--- src/rtl/uart_rx_fifo.sv ---
// uart_rx_fifo: receive-side circular FIFO between the UART receiver and the APB slave.
// Captures a byte on each rx_done pulse and exposes the oldest byte on a show-ahead read port.
// Reports fill level, full/empty status and a sticky overflow flag.
// Optional feature macro: UART_RX_FIFO_AFULL_EN adds a registered almost_full output.
module uart_rx_fifo #(
    parameter int unsigned DATA_WIDTH  = 8,
    parameter int unsigned DEPTH       = 16,
    parameter int unsigned ADDR_WIDTH  = $clog2(DEPTH),
    parameter int unsigned AFULL_LEVEL = 12
) (
    input  logic                  clk,
    input  logic                  rstn,
    input  logic                  wr_en,
    input  logic [DATA_WIDTH-1:0] wr_data,
    input  logic                  rd_en,
    output logic [DATA_WIDTH-1:0] rd_data,
    output logic                  empty,
    output logic                  full,
    output logic [ADDR_WIDTH:0]   count,
    output logic                  overflow,
    input  logic                  ovf_clr,
    input  logic                  flush
`ifdef UART_RX_FIFO_AFULL_EN
    ,
    output logic                  almost_full
`endif
);

    localparam int unsigned          CNT_WIDTH = ADDR_WIDTH + 1;
    localparam logic [CNT_WIDTH-1:0] DEPTH_CNT = CNT_WIDTH'(DEPTH);

    // Reject unusable geometries at elaboration time
    if (DEPTH < 2 || (DEPTH & (DEPTH - 1)) != 0 || AFULL_LEVEL > DEPTH) begin : g_param_check
        $error("uart_rx_fifo: DEPTH must be a power of two >= 2 and AFULL_LEVEL <= DEPTH");
    end

    logic [DATA_WIDTH-1:0] mem [DEPTH];
    logic [ADDR_WIDTH-1:0] wr_ptr;
    logic [ADDR_WIDTH-1:0] rd_ptr;
    logic [ADDR_WIDTH-1:0] wr_ptr_nxt;
    logic [ADDR_WIDTH-1:0] rd_ptr_nxt;
    logic [CNT_WIDTH-1:0]  count_nxt;
    logic [DATA_WIDTH-1:0] rd_data_nxt;
    logic                  overflow_nxt;
    logic                  push;
    logic                  pop;
    logic                  ovf_set;

    // Next-state decode: flush wins over push/pop; a pop frees room for a write when full
    always_comb begin
        pop          = rd_en && !empty && !flush;
        push         = wr_en && !flush && (!full || pop);
        ovf_set      = wr_en && !flush && full && !pop;
        wr_ptr_nxt   = wr_ptr;
        rd_ptr_nxt   = rd_ptr;
        count_nxt    = count;
        rd_data_nxt  = '0;
        overflow_nxt = overflow;

        if (flush) begin
            wr_ptr_nxt = '0;
            rd_ptr_nxt = '0;
            count_nxt  = '0;
        end else begin
            if (push) wr_ptr_nxt = wr_ptr + ADDR_WIDTH'(1);
            if (pop)  rd_ptr_nxt = rd_ptr + ADDR_WIDTH'(1);
            if (push && !pop)      count_nxt = count + CNT_WIDTH'(1);
            else if (pop && !push) count_nxt = count - CNT_WIDTH'(1);
        end

        // Head of the next cycle; bypass when the new head is the byte being written now
        if (count_nxt == '0)                  rd_data_nxt = '0;
        else if (push && wr_ptr == rd_ptr_nxt) rd_data_nxt = wr_data;
        else                                   rd_data_nxt = mem[rd_ptr_nxt];

        // Set beats clear when both happen in the same cycle
        if (ovf_set)      overflow_nxt = 1'b1;
        else if (ovf_clr) overflow_nxt = 1'b0;
    end

    // Control and status registers
    always_ff @(posedge clk or negedge rstn) begin
        if (!rstn) begin
            wr_ptr   <= '0;
            rd_ptr   <= '0;
            count    <= '0;
            empty    <= 1'b1;
            full     <= 1'b0;
            overflow <= 1'b0;
            rd_data  <= '0;
        end else begin
            wr_ptr   <= wr_ptr_nxt;
            rd_ptr   <= rd_ptr_nxt;
            count    <= count_nxt;
            empty    <= (count_nxt == '0);
            full     <= (count_nxt == DEPTH_CNT);
            overflow <= overflow_nxt;
            rd_data  <= rd_data_nxt;
        end
    end

    // Storage array, intentionally not reset
    always_ff @(posedge clk) begin
        if (push) mem[wr_ptr] <= wr_data;
    end

`ifdef UART_RX_FIFO_AFULL_EN
    // Flow-control threshold flag, decoded from the next count so it tracks count exactly
    always_ff @(posedge clk or negedge rstn) begin
        if (!rstn) almost_full <= 1'b0;
        else       almost_full <= (count_nxt >= CNT_WIDTH'(AFULL_LEVEL));
    end
`endif

endmodule

--- config.mk ---
export PLATFORM = ihp-sg13g2
export DESIGN_NAME = uart_rx_fifo
export DESIGN_NICKNAME = d
export VERILOG_FILES = /design/src/rtl/uart_rx_fifo.sv
export SDC_FILE = /design/constraint.sdc
export NUM_CORES = 1
export LEC_CHECK = 0
export BUFFER_PORTS_ARGS = -buffer_cell sg13g2_buf_4
export CAP_MARGIN = 0
export CORE_MARGIN = 20
export CORE_UTILIZATION = 50
export DETAILED_ROUTE_END_ITERATION = 10
export PLACE_DENSITY = 0.69
export SYNTH_ARGS = -nofsm -noshare
export SYNTH_HDL_FRONTEND = slang
export SYNTH_SLANG_ARGS = --single-unit
--- constraint.sdc ---
create_clock -name clk -period 3.5 [get_ports clk]
set_input_delay 1.05 -clock clk [delete_from_list [all_inputs] [get_ports clk]]
set_output_delay 1.05 -clock clk [all_outputs]
set_load 0.02 [all_outputs]
======== After elaboration in Yosys (flattened, before gate mapping) ========
Memories as Yosys holds them, arrays and structs flattened.
Index checks and enable logic that the tools add are counted.
storage, ports and cells
  logic and storage cells ................. 45
  input port bits ......................... 14
  output and inout bits ................... 16
  bits in registers ....................... 24
  bits in writable memories ............... 128
  memories ................................ 1
memory list
  name  words  width  rd ports  clocked after Yosys merged registers in  wr ports  line  source
  mem   16     8      1         0                                        1         37    logic [DATA_WIDTH-1:0] mem [DEPTH];
cells by class
  equality and inequality tests ........... 2
  add/subtract/negate cells ............... 4
  reduce and logical (&&, ||, !) cells .... 18
  muxes and demuxes ....................... 13
operators by type and width
  operator               count
  $mux W4                4
  $mux W8                2
  $mux W5                3
  $logic_and A1 B1 Y1    9
  $add A4 B1 Y4 const B  2
  $add A5 B1 Y5 const B  1
  $eq A5 B5 Y1 const B   1
  $logic_not A1 Y1       5
  $logic_not A5 Y1       1
  $sub A5 B1 Y5 const B  1
  $eq A4 B4 Y1           1
  $mux W1                4
  $reduce_bool A2 Y1     2
  $logic_or A1 B1 Y1     1

======== Longest topological paths before layout ========
Gate-level depths: netlist of the first run.
  depth in word-level cells ............... 12
  gate-level depth with buffers ........... 10
  depth with buffers taken out ............ 6

======== Worst setup path before layout of the first run ========
Ideal clock, no wire load.
  path type ............................... in2reg
  from .................................... input rd_en
  to ...................................... register rd_data[0]
  buffers on the path ..................... 2
  data required time ...................... 3.362 ns
  stages .................................. 8
  path slack .............................. 1.251 ns
  arrival ................................. 2.111 ns
  cells stage by stage .................... and2_2 mux2_1 buf_8 xor2_1 nor4_2 and2_1 buf_8 a221oi_1
on the way
  longest elaborated chain between the ends .. 11
ends and longest elaborated chain
  item                                                    line  source
  from (decl)                                             15    input logic rd_en,
  $logic_and A1 B1 Y1 (*) (2 in series)                   51    pop = rd_en && !empty && !flush;
  branches (longest 8 deep; another with $mem_v2 Z16 W8)  -
  $mux W8 (*)                                             72    if (count_nxt == '0) rd_data_nxt = '0;
  net rd_data_nxt[0]                                      43    logic [DATA_WIDTH-1:0] rd_data_nxt;
  to (signal assigned)                                    98    rd_data <= rd_data_nxt;
  to (decl)                                               16    output logic [DATA_WIDTH-1:0] rd_data,
Mark *: on every way through the listed nets, which the timed path passes.
A chain may end at the register's enable or synchronous reset.

======== Worst setup path in the final report of the first run ========
  from .................................... input flush
  to ...................................... register rd_data[1]
on the way
  longest elaborated chain between the ends .. 11
ends and longest elaborated chain
  item                                                     line  source
  from (decl)                                              22    input logic flush
  branches (longest 10 deep; another with $mem_v2 Z16 W8)  -
  $mux W8 (*)                                              72
  net rd_data_nxt[1]                                       43
Marks and branches as above.

==> summary.txt, run 1 <==
Max clock buf depth: 3
Max rail drop VDD: 4010 µV
Root Buffer: buf_8
Status: finished, violations left
Hold wc startpoint: mem[15][0]$_DFFE_PP_
Core area: 0.0258 mm²
Synth-to-layout area growth: 21.1%
Final worst-path cycle share: 0.689
Design area: 0.0161 mm²
Reg-to-reg slack, setup: 1630 ps
Seq pwr share: 0.531
Starting density of the core: 0.515
Avg Cell Area, Syn: 20.3 µm²
Unrepaired setup endpoints after global routing: false
Port bufs: 29
Power share of the clock group: 0.395
Post-Syn Instances: 654
Share of cells above drive strength 1: 0.0980
Vias in the first global route: 5518
Seq. cell area: 0.00745 mm²
Max-cap viol count: 0
Row count: 42
WL/cell: 28.5 µm
Drt first pass iters: 4
P per Cell Area: 308 mW/mm²
Die height: 203 µm
Nets: 875
Post-CTS Hold Buffers: 0
Post-route antenna net violation count: 0
Sw Ratio: 0.169
Area taken by multi-input logic gates: 0.00513 mm²
Clock-pin slew on the worst setup and hold paths: 20 ps
Total power: 4.96 mW
Synth cell types: 33
DIE WIDTH: 203 µm
Clk sinks: 152
Endpoint class of the critical path: register
Lkg Pwr: 716 nW
DRC violations left: 0
Metal4 wire len: 1080 µm
Overall Global Routing Usage: 0.0816
Synth Warn #: 1
Failing checks: max-fanout violations
Initial drt markers: 306
Global-route wire length before repair: 38600 µm
Post-synthesis sequential area ratio: 0.560
WS Path Type: input pin to register
Combinational Power Share: 0.075
Critical path arrival: 2650 ps
Tap cells: 0
Length of routed wiring on Metal2: 12900 µm
Required time worst endpoint: 3730 ps
Setup Fix Bufs, Post-CTS: 0
Slew at the pin with the worst max-slew slack: 487 ps
Crit. Startpoint: flush
Synth Flop Type: dfrbpq_1
Setup TNS: 0 ps
Min cycle time layout: 2410 ps
Largest net degree at the start of global routing: 17
Fillers: 1256
Vias per inst: 6.10
CTS resizes: 0
H-tree depth: 5
Vias: 5290
Metal3 WL: 10700 µm
Final Wtd Congestion: 0.504
Int Pwr: 4.12 mW
ANT cells: 0
Num ports: 30
Post-Route Skew: 5.54 ps
Yosys reg bits: 152
Number of max-slew violations in the final report: 0
Overflow after GRT: 0
CTS tree: done
TritonCTS buffer count: 49
Drt total wl: 24700 µm
P_sw: 839 µW
Worst Hold Class: register to register
Relative slew slack: 0.806
DP HPWL: 18600 µm
Die area: 0.0412 mm²
Final setup fails: 0
Final Hold Fails: 0
Worst setup SP type: input pin
R2R Path Start: empty$_DFF_PN1_
Largest fanout on the critical path: 8
Achievable Freq: 415 MHz
Clock insertion delay at the later pin of the skew report: 380 ps
Mapped Area: 0.0133 mm²
DP Area: 0.0145 mm²
Max-fanout violation count: 1
Initial antenna violation count: 0
## layout make-up
type,instances,area share
Multi-Input combinational cell,407,0.319
Tie cell,128,0.0577
Clock buffer,49,0.0935
Timing Repair Buffer,87,0.0525
Sequential cell,152,0.463
Inverter,36,0.0122
Clock inverter,8,0.00271
## critical path, stage by stage
cell and delay (ps):
buf_4 70, buf_1 140, nor2b_1 80, mux2_1 230, buf_1 230, nor2b_1 340
a221oi_1 230, a221oi_1 160, a221oi_1 100
## routing by layer
layer,vias up,share of wire,track usage
Metal2,2416,0.52,0.208
Metal3,149,0.43,0.127
Metal5,-,0.0017,0
Metal1,2722,-,-
Metal4,3,0.044,0.000426
## registers in the layout, indices dropped and copies added, names as in the netlist
name      flops
count         5
rd_data       8
overflow      1
wr_ptr        4
mem         128
empty         1
full          1
rd_ptr        4
## final timing paths
| path | endpoint | depth (start not counted) |
|---|---|---|
| setup / recovery | rd_data[1]$_DFF_PN0_ | 9 |
| hold / removal | mem[15][0]$_DFFE_PP_ | 2 |
| setup reg to reg | rd_data[1]$_DFF_PN0_ | 7 |
| hold reg to reg | mem[15][0]$_DFFE_PP_ | 2 |
| max in group asynchronous | rd_data[7]$_DFF_PN0_ | 3 |
| min in group asynchronous | empty$_DFF_PN1_ | 1 |
## cells by family (layout without fill, tap and decap cells)
family / count (synthesis) / count (layout) / synth area share
mux: 90 / 90 / 0.159
flops: 152 / 152 / 0.560
simple gates: 180 / 180 / 0.117
buf+inv: 94 / 180 / 0.0532
xor+xnor: 12 / 12 / 0.0131
other cells: 1 / 128 / 0.000546
compound gates: 125 / 125 / 0.0972
## stage by stage
| step | std cells | hold WS (ps) | setup WS [ps] | utilization |
|---|---|---|---|---|
| 2_1_floorplan | 781 | 262 | 1250 | - |
| 3_3_place_gp | 810 | 271 | 812 | 0.563 |
| 3_5_place_dp | 810 | 276 | 752 | 0.563 |
| 4_1_cts | 867 | 284 | 1120 | 0.623 |
| 5_1_grt | 867 | 298 | 1000 | 0.623 |
| 6_report | 867 | 282 | 1090 | 0.623 |
## Yosys cell counts, drive strengths merged, types with 6 or more instances
master	count	area, µm²
dfrbpq	152	7450
nand2	87	635
o21ai	80	726
mux2	66	1200
buf	58	512
inv	36	196
a221oi	25	363
nor2	25	181
mux4	24	914
nand3b	16	203
a21oi	10	90.7
and2	10	92.5
a22oi	8	86.8
nand2b	8	72.6
nor2b	8	72.6
xor2	7	102
nand3	6	54.4
## placed cells by master (no fill, tap or decap), types with 29 or more instances in the layout
cell / n
buf_8: 33
o21ai_1: 80
inv_1: 44
nand2_1: 86
buf_4: 29
dfrbpq_1: 152
buf_1: 56
tiehi: 128
mux2_1: 66
## power groups by stage
stage	logic, mW	clock network, mW	registers, mW
after floorplan	0.262	0	2.63
after global placement	0.359	0	2.65
after detailed placement	0.365	0	2.65
after global routing	0.404	2.05	2.64
final	0.371	1.96	2.63
after CTS	0.370	1.97	2.63
Note: power is estimated with default switching activity, not from simulation.
==> inputs of run 2 (changes only) <==
==> constraint.sdc (replaced) <==
create_clock -name clk -period 2.3 [get_ports clk]
set_input_delay 0.69 -clock clk [delete_from_list [all_inputs] [get_ports clk]]
set_output_delay 0.69 -clock clk [all_outputs]
set_load 0.02 [all_outputs]
==> run 2 against run 1 <==
Effect of this change:
- non-clock buffer count rose by 14
- the flow still finishes with violations (max-fanout violations)
- setup slack got worse by 600 ps
- clock skew rose by 14 ps
- sequential share of layout area fell by 0.55 points
- sequential cell count did not move
- final area rose by 1.2%
- highest routed layer is now Metal4
==> summary.txt, run 2 (synthesized netlist as in run 1, its figures left out) <==
P per Cell Area: 464 mW/mm² (+51%)
Max rail drop VDD: 4500 µV (+12%)
Slew at the pin with the worst max-slew slack: 529 ps (+41.8 ps)
CP Cell Sequence: buf_4, nand3_1, nor2_1, mux2_1, nor4_2, buf_1, a221oi_1, a221oi_1
Biggest register: mem
Num ports: 30 (unchanged)
CTS resizes: 0 (unchanged)
Critical path arrival: 2030 ps (-620 ps)
Initial drt markers: 257 (-16%)
Lkg Pwr: 701 nW (-2.0%)
Setup Fix Bufs, Post-CTS: 0 (unchanged)
Row count: 42 (unchanged)
Area taken by multi-input logic gates: 0.00513 mm² (unchanged)
Vias in the first global route: 5590 (+1.3%)
Final setup fails: 0 (unchanged)
Drt total wl: 24800 µm (+0.23%)
ANT cells: 0 (unchanged)
DIE WIDTH: 203 µm (unchanged)
Max-cap viol count: 0 (unchanged)
Number of max-slew violations in the final report: 0 (unchanged)
WS Path Type: input pin to register
Min cycle time layout: 1810 ps
Endpoint class of the critical path: register
Port bufs: 29 (unchanged)
Post-Route Skew: 19.8 ps (+14.3 ps)
Status: finished, violations left
Post-CTS Hold Buffers: 0 (unchanged)
Overall Global Routing Usage: 0.0811 (-0.000514)
Share of cells above drive strength 1: 0.115 (+0.0166)
DP Area: 0.0147 mm² (+1.3%)
Seq. cell area: 0.00745 mm² (unchanged)
CP max-delay cell: mux2_1
Root Buffer: buf_8
Drt first pass iters: 4 (unchanged)
Clk sinks: 152 (unchanged)
Critical path's largest stage delay: 200 ps (-140 ps)
Max-fanout violation count: 1 (unchanged)
H-tree depth: 5 (unchanged)
Required time worst endpoint: 2520 ps (-1210 ps)
Largest register FFs: 128 (unchanged)
Synth-to-layout area growth: 22.5%
Setup TNS: 0 ps (unchanged)
Die height: 203 µm (unchanged)
Most common cell after layout, fill and taps aside: dfrbpq_1
Worst setup SP type: input pin
WL/cell: 28.1 µm (-1.4%)
Clock insertion delay at the later pin of the skew report: 380 ps (about the same)
Die area: 0.0412 mm² (unchanged)
Fillers: 1281 (+2.0%)
Post-route antenna net violation count: 0 (unchanged)
Most frequent cells in the layout: dfrbpq_1, tiehi, nand2_1
Largest net degree at the start of global routing: 17 (unchanged)
Overflow after GRT: 0 (unchanged)
Unrepaired setup endpoints after global routing: false
Starting density of the core: 0.515 (unchanged)
Relative slew slack: 0.789 (-0.0167)
DRC violations left: 0 (unchanged)
TritonCTS buffer count: 49 (unchanged)
DP HPWL: 18600 µm (about the same)
Clock-pin slew on the worst setup and hold paths: 30 ps (about the same)
Tap cells: 0 (unchanged)
Final Hold Fails: 0 (unchanged)
Cell family with most CP delay: simple AND/OR/NAND/NOR gates
Largest regs: mem: 128 flops, rd_data: 8 flops, count: 5 flops
Most frequent cell on the critical path: a221oi_1
Global-route wire length before repair: 38600 µm (about the same)
Achievable Freq: 552 MHz
Vias per inst: 6.11 (+0.12%)
CTS tree: done
Failing checks: max-fanout violations
Core area: 0.0258 mm² (unchanged)
Max clock buf depth: 3 (unchanged)
Final worst-path cycle share: 0.788
Nets: 889 (+1.6%)
Largest fanout on the critical path: 6 (-2)
Design area: 0.0163 mm² (+1.2%)
WP buf/inv: 2 (-1)
Final Wtd Congestion: 0.485 (-3.8%)
Initial antenna violation count: 0 (unchanged)
Vias: 5382 (+1.7%)
Worst Hold Class: register to register
## run 2: routing by layer
| metal | part of all wire | up-vias | track usage | wire [µm] |
|---|---|---|---|---|
| Metal4 | 0.024 | 0 | 0 | 605 |
| Metal3 | 0.44 | 123 | 0.129 | 10800 |
| Metal5 | 0 | - | 0 | 0 |
| Metal1 | - | 2752 | - | - |
| Metal2 | 0.54 | 2507 | 0.203 | 13300 |
## run 2: cell type report
cell class | instances | area share
Multi-Input combinational cell | 407 | 0.315
Clock buffer | 49 | 0.0923
Clock inverter | 8 | 0.00267
Tie cell | 128 | 0.0570
Timing Repair Buffer | 101 | 0.0637
Sequential cell | 152 | 0.457
Inverter | 36 | 0.0120
## run 2: power by group
part	switching (mW)	internal [mW]	total [mW]
clock	0.910	2.07	2.98
combinational	0.279	0.291	0.570
sequential	0.0907	3.91	4.00
total	1.28	6.27	7.55
## run 2: through the flow
| stage | total power, mW | std cells | hold WS (ps) | util | worst slack (ps) |
|---|---|---|---|---|---|
| finish | 7.55 | 881 | 281 | 0.630 | 488 |
| global route | 7.78 | 881 | 291 | 0.630 | 429 |
| CTS | 7.58 | 881 | 283 | 0.630 | 552 |
| detailed placement | 4.59 | 824 | 276 | 0.571 | 163 |
| global placement | 4.58 | 824 | 271 | 0.571 | 178 |
| floorplan | 4.40 | 781 | 262 | - | 411 |
## run 2: final timing paths
check                                       end                 start  cells after the start  slack, ps
max                        rd_data[7]$_DFF_PN0_                 rd_en                      8        490
min                        mem[11][3]$_DFFE_PP_  mem[11][3]$_DFFE_PP_                      2        280
max reg2reg                rd_data[7]$_DFF_PN0_       empty$_DFF_PN1_                      7        620
min reg2reg                mem[11][3]$_DFFE_PP_  mem[11][3]$_DFFE_PP_                      2        280
max in group asynchronous  rd_data[7]$_DFF_PN0_                  rstn                      3       1330
min in group asynchronous   rd_ptr[3]$_DFF_PN0_                  rstn                      1        500
## run 2: tightest hold or removal path: cells and delay by family, from the launching register on
family,cells,cell delay [ps]
simple gates,1,40
compound gates,1,40
flops,1,170
==> inputs of run 3 (changes only) <==
--- a/config.mk
+++ b/config.mk
@@ -10,7 +10,7 @@
 export CORE_MARGIN = 20
 export CORE_UTILIZATION = 50
 export DETAILED_ROUTE_END_ITERATION = 10
-export PLACE_DENSITY = 0.69
+export PLACE_DENSITY = 0.72
 export SYNTH_ARGS = -nofsm -noshare
 export SYNTH_HDL_FRONTEND = slang
 export SYNTH_SLANG_ARGS = --single-unit
==> constraint.sdc (replaced) <==
create_clock -name clk -period 1.5 [get_ports clk]
set_input_delay 0.45 -clock clk [delete_from_list [all_inputs] [get_ports clk]]
set_output_delay 0.45 -clock clk [all_outputs]
set_load 0.02 [all_outputs]
==> run 3 against run 2 <==
Effect of this change:
- the flow still finishes with violations (max-fanout violations)
- global-route usage grew 0.53 points
- utilization is 2.8 points higher
- final area grew 4.4%
- die area stayed put
- wire length rose by 7.4%
- hold slack worse by 46 ps
- sequential share of layout area shrank 1.9 points
- count of clock-buffer cells in the layout unchanged
- non-clock buffer count grew 41
- critical endpoint is now rd_data[1]$_DFF_PN0_
==> summary.txt, run 3 (synthesized netlist as in run 1, its figures left out) <==
Largest net degree at the start of global routing: 17 (unchanged)
Cell family with most CP delay: compound AO/OA/AOI/OAI gates
WS Path Type: register to register
Core area: 0.0258 mm² (unchanged)
Relative slew slack: 0.840 (+0.0510)
Row count: 42 (unchanged)
Largest fanout on the critical path: 6 (unchanged)
Failing checks: max-fanout violations
Required time worst endpoint: 1730 ps (-790 ps)
Global-route wire length before repair: 40800 µm (+5.8%)
Total power: 11.7 mW (+54%)
Initial antenna violation count: 0 (unchanged)
CTS tree: done
Die height: 203 µm (unchanged)
Most common cell after layout, fill and taps aside: dfrbpq_1
Fillers: 1166 (-9.0%)
Worst setup SP type: register
Setup slack after layout: 40.4 ps (-447 ps)
Post-CTS Hold Buffers: 0 (unchanged)
Post-route antenna net violation count: 0 (unchanged)
Lkg Pwr: 686 nW (-2.1%)
Critical path arrival: 1690 ps (-340 ps)
Achievable Freq: 685 MHz
Clock-pin slew on the worst setup and hold paths: 30 ps (about the same)
Seq. cell area: 0.00745 mm² (about the same)
Final setup fails: 0 (unchanged)
Clk sinks: 152 (unchanged)
Finished Layout Cells: 922 (+4.7%)
Die area: 0.0412 mm² (unchanged)
DRC violations left: 0 (unchanged)
Area taken by multi-input logic gates: 0.00515 mm² (+0.39%)
Largest regs: mem: 128 flops, rd_data: 8 flops, count: 5 flops
Max-cap viol count: 0 (unchanged)
Max clock buf depth: 3 (unchanged)
Biggest register: mem
Synth-to-layout area growth: 28.0%
Worst Hold Class: input pin to register
Drt total wl: 26600 µm (+7.4%)
Initial drt markers: 380 (+48%)
Overall Global Routing Usage: 0.0864 (+0.00532)
Slew at the pin with the worst max-slew slack: 401 ps (-128 ps)
Setup TNS: 0 ps (unchanged)
Most frequent cell on the critical path: a221oi_1
Max layer used: Metal5
Vias per inst: 6.21 (+1.7%)
Largest register FFs: 128 (unchanged)
WP buf/inv: 2 (unchanged)
Unrepaired setup endpoints after global routing: true
P per Cell Area: 686 mW/mm² (+48%)
Pre-CTS setup slack: -248 ps (-411 ps)
ANT cells: 0 (unchanged)
Vias: 5729 (+6.4%)
Num ports: 30 (unchanged)
WL/cell: 28.8 µm (+2.6%)
Tap cells: 0 (unchanged)
Max-fanout violation count: 1 (unchanged)
Nets: 930 (+4.6%)
CP Cell Sequence: and3_1, mux2_2, buf_1, nor2b_1, buf_4, a221oi_1, a221oi_1, a221oi_1
Share of cells above drive strength 1: 0.158 (+0.0437)
Final Wtd Congestion: 0.487 (+0.45%)
Clock insertion delay at the later pin of the skew report: 370 ps (about the same)
Hold slack: 234 ps (-46.3 ps)
Post-Route Skew: 15.2 ps (-4.62 ps)
Endpoint class of the critical path: register
H-tree depth: 5 (unchanged)
DP HPWL: 19800 µm (+6.7%)
Min cycle time layout: 1460 ps
Metal4 wire len: 1000 µm (+66%)
Status: finished, violations left
DIE WIDTH: 203 µm (unchanged)
Starting density of the core: 0.515 (unchanged)
Vias in the first global route: 5747 (+2.8%)
Overflow after GRT: 0 (unchanged)
Number of max-slew violations in the final report: 0 (unchanged)
Critical path's largest stage delay: 220 ps (+20 ps)
Max rail drop VDD: 14100 µV (+210%)
Final Hold Fails: 0 (unchanged)
Final worst-path cycle share: 0.973
Placed insts: 858 (+4.1%)
Length of routed wiring on Metal2: 14900 µm (+11%)
TritonCTS buffer count: 49 (unchanged)
Metal3 WL: 10700 µm (-1.2%)
CP max-delay cell: mux2_2
Drt first pass iters: 4 (unchanged)
Root Buffer: buf_8
Most frequent cells in the layout: dfrbpq_1, tiehi, nand2_1
Port bufs: 29 (unchanged)
==> run 3: what timing repair did <==
item / 4_1_cts / 5_1_grt
setup endpoints to repair: 1 / 8
setup buffers: 0 / 7
pin swaps: 0 / 12
resized for setup: 1 / 9
==> run 3: stage by stage <==
step	util	area (µm²)
2_1_floorplan	-	14200
3_3_place_gp	0.596	15400
3_5_place_dp	0.596	15400
4_1_cts	0.655	16900
5_1_grt	0.658	17000
6_report	0.658	17000
==> run 3: final cells by class <==
cell class                      count  share of cell area
Timing Repair Buffer              142               0.102
Inverter                           36              0.0115
Sequential cell                   152               0.438
Tie cell                          128              0.0546
Multi-Input combinational cell    407               0.303
Clock buffer                       49              0.0884
Clock inverter                      8             0.00256
==> run 3: power by group <==
| group | internal [mW] | switching [mW] | total [mW] |
|---|---|---|---|
| Combinational | 0.495 | 0.437 | 0.932 |
| Clock | 3.18 | 1.40 | 4.58 |
| Sequential | 6.00 | 0.157 | 6.16 |
| Total | 9.67 | 2.00 | 11.7 |
==> run 3: layer usage <==
metal	up-vias	global-route usage
Metal1	2831	-
Metal2	2720	0.229
Metal3	174	0.127
Metal4	4	0.00149
Metal5	-	0
==> run 3: worst paths after layout <==
| check | startpoint | to | slack (ps) | depth (start not counted) |
|---|---|---|---|---|
| max | rd_ptr[0]$_DFF_PN0_ | rd_data[1]$_DFF_PN0_ | 40 | 8 |
| max reg2reg | rd_ptr[0]$_DFF_PN0_ | rd_data[1]$_DFF_PN0_ | 40 | 8 |
| max in group asynchronous | rstn | rd_data[3]$_DFF_PN0_ | 900 | 2 |
| min | ovf_clr | overflow$_DFFE_PN0P_ | 230 | 2 |
| min reg2reg | mem[9][1]$_DFFE_PP_ | mem[9][1]$_DFFE_PP_ | 280 | 2 |
| min in group asynchronous | rstn | wr_ptr[3]$_DFFE_PN0P_ | 290 | 1 |
==> run 3: worst register-to-register path: cells and delay by family, from the launching register on <==
kind                   cells  stage delay, ps
AND/OR/NAND/NOR            2             280
buffers and inverters      2             210
multiplexers               1             220
AO/OA/AOI/OAI              3             420
flip-flops                 1             200
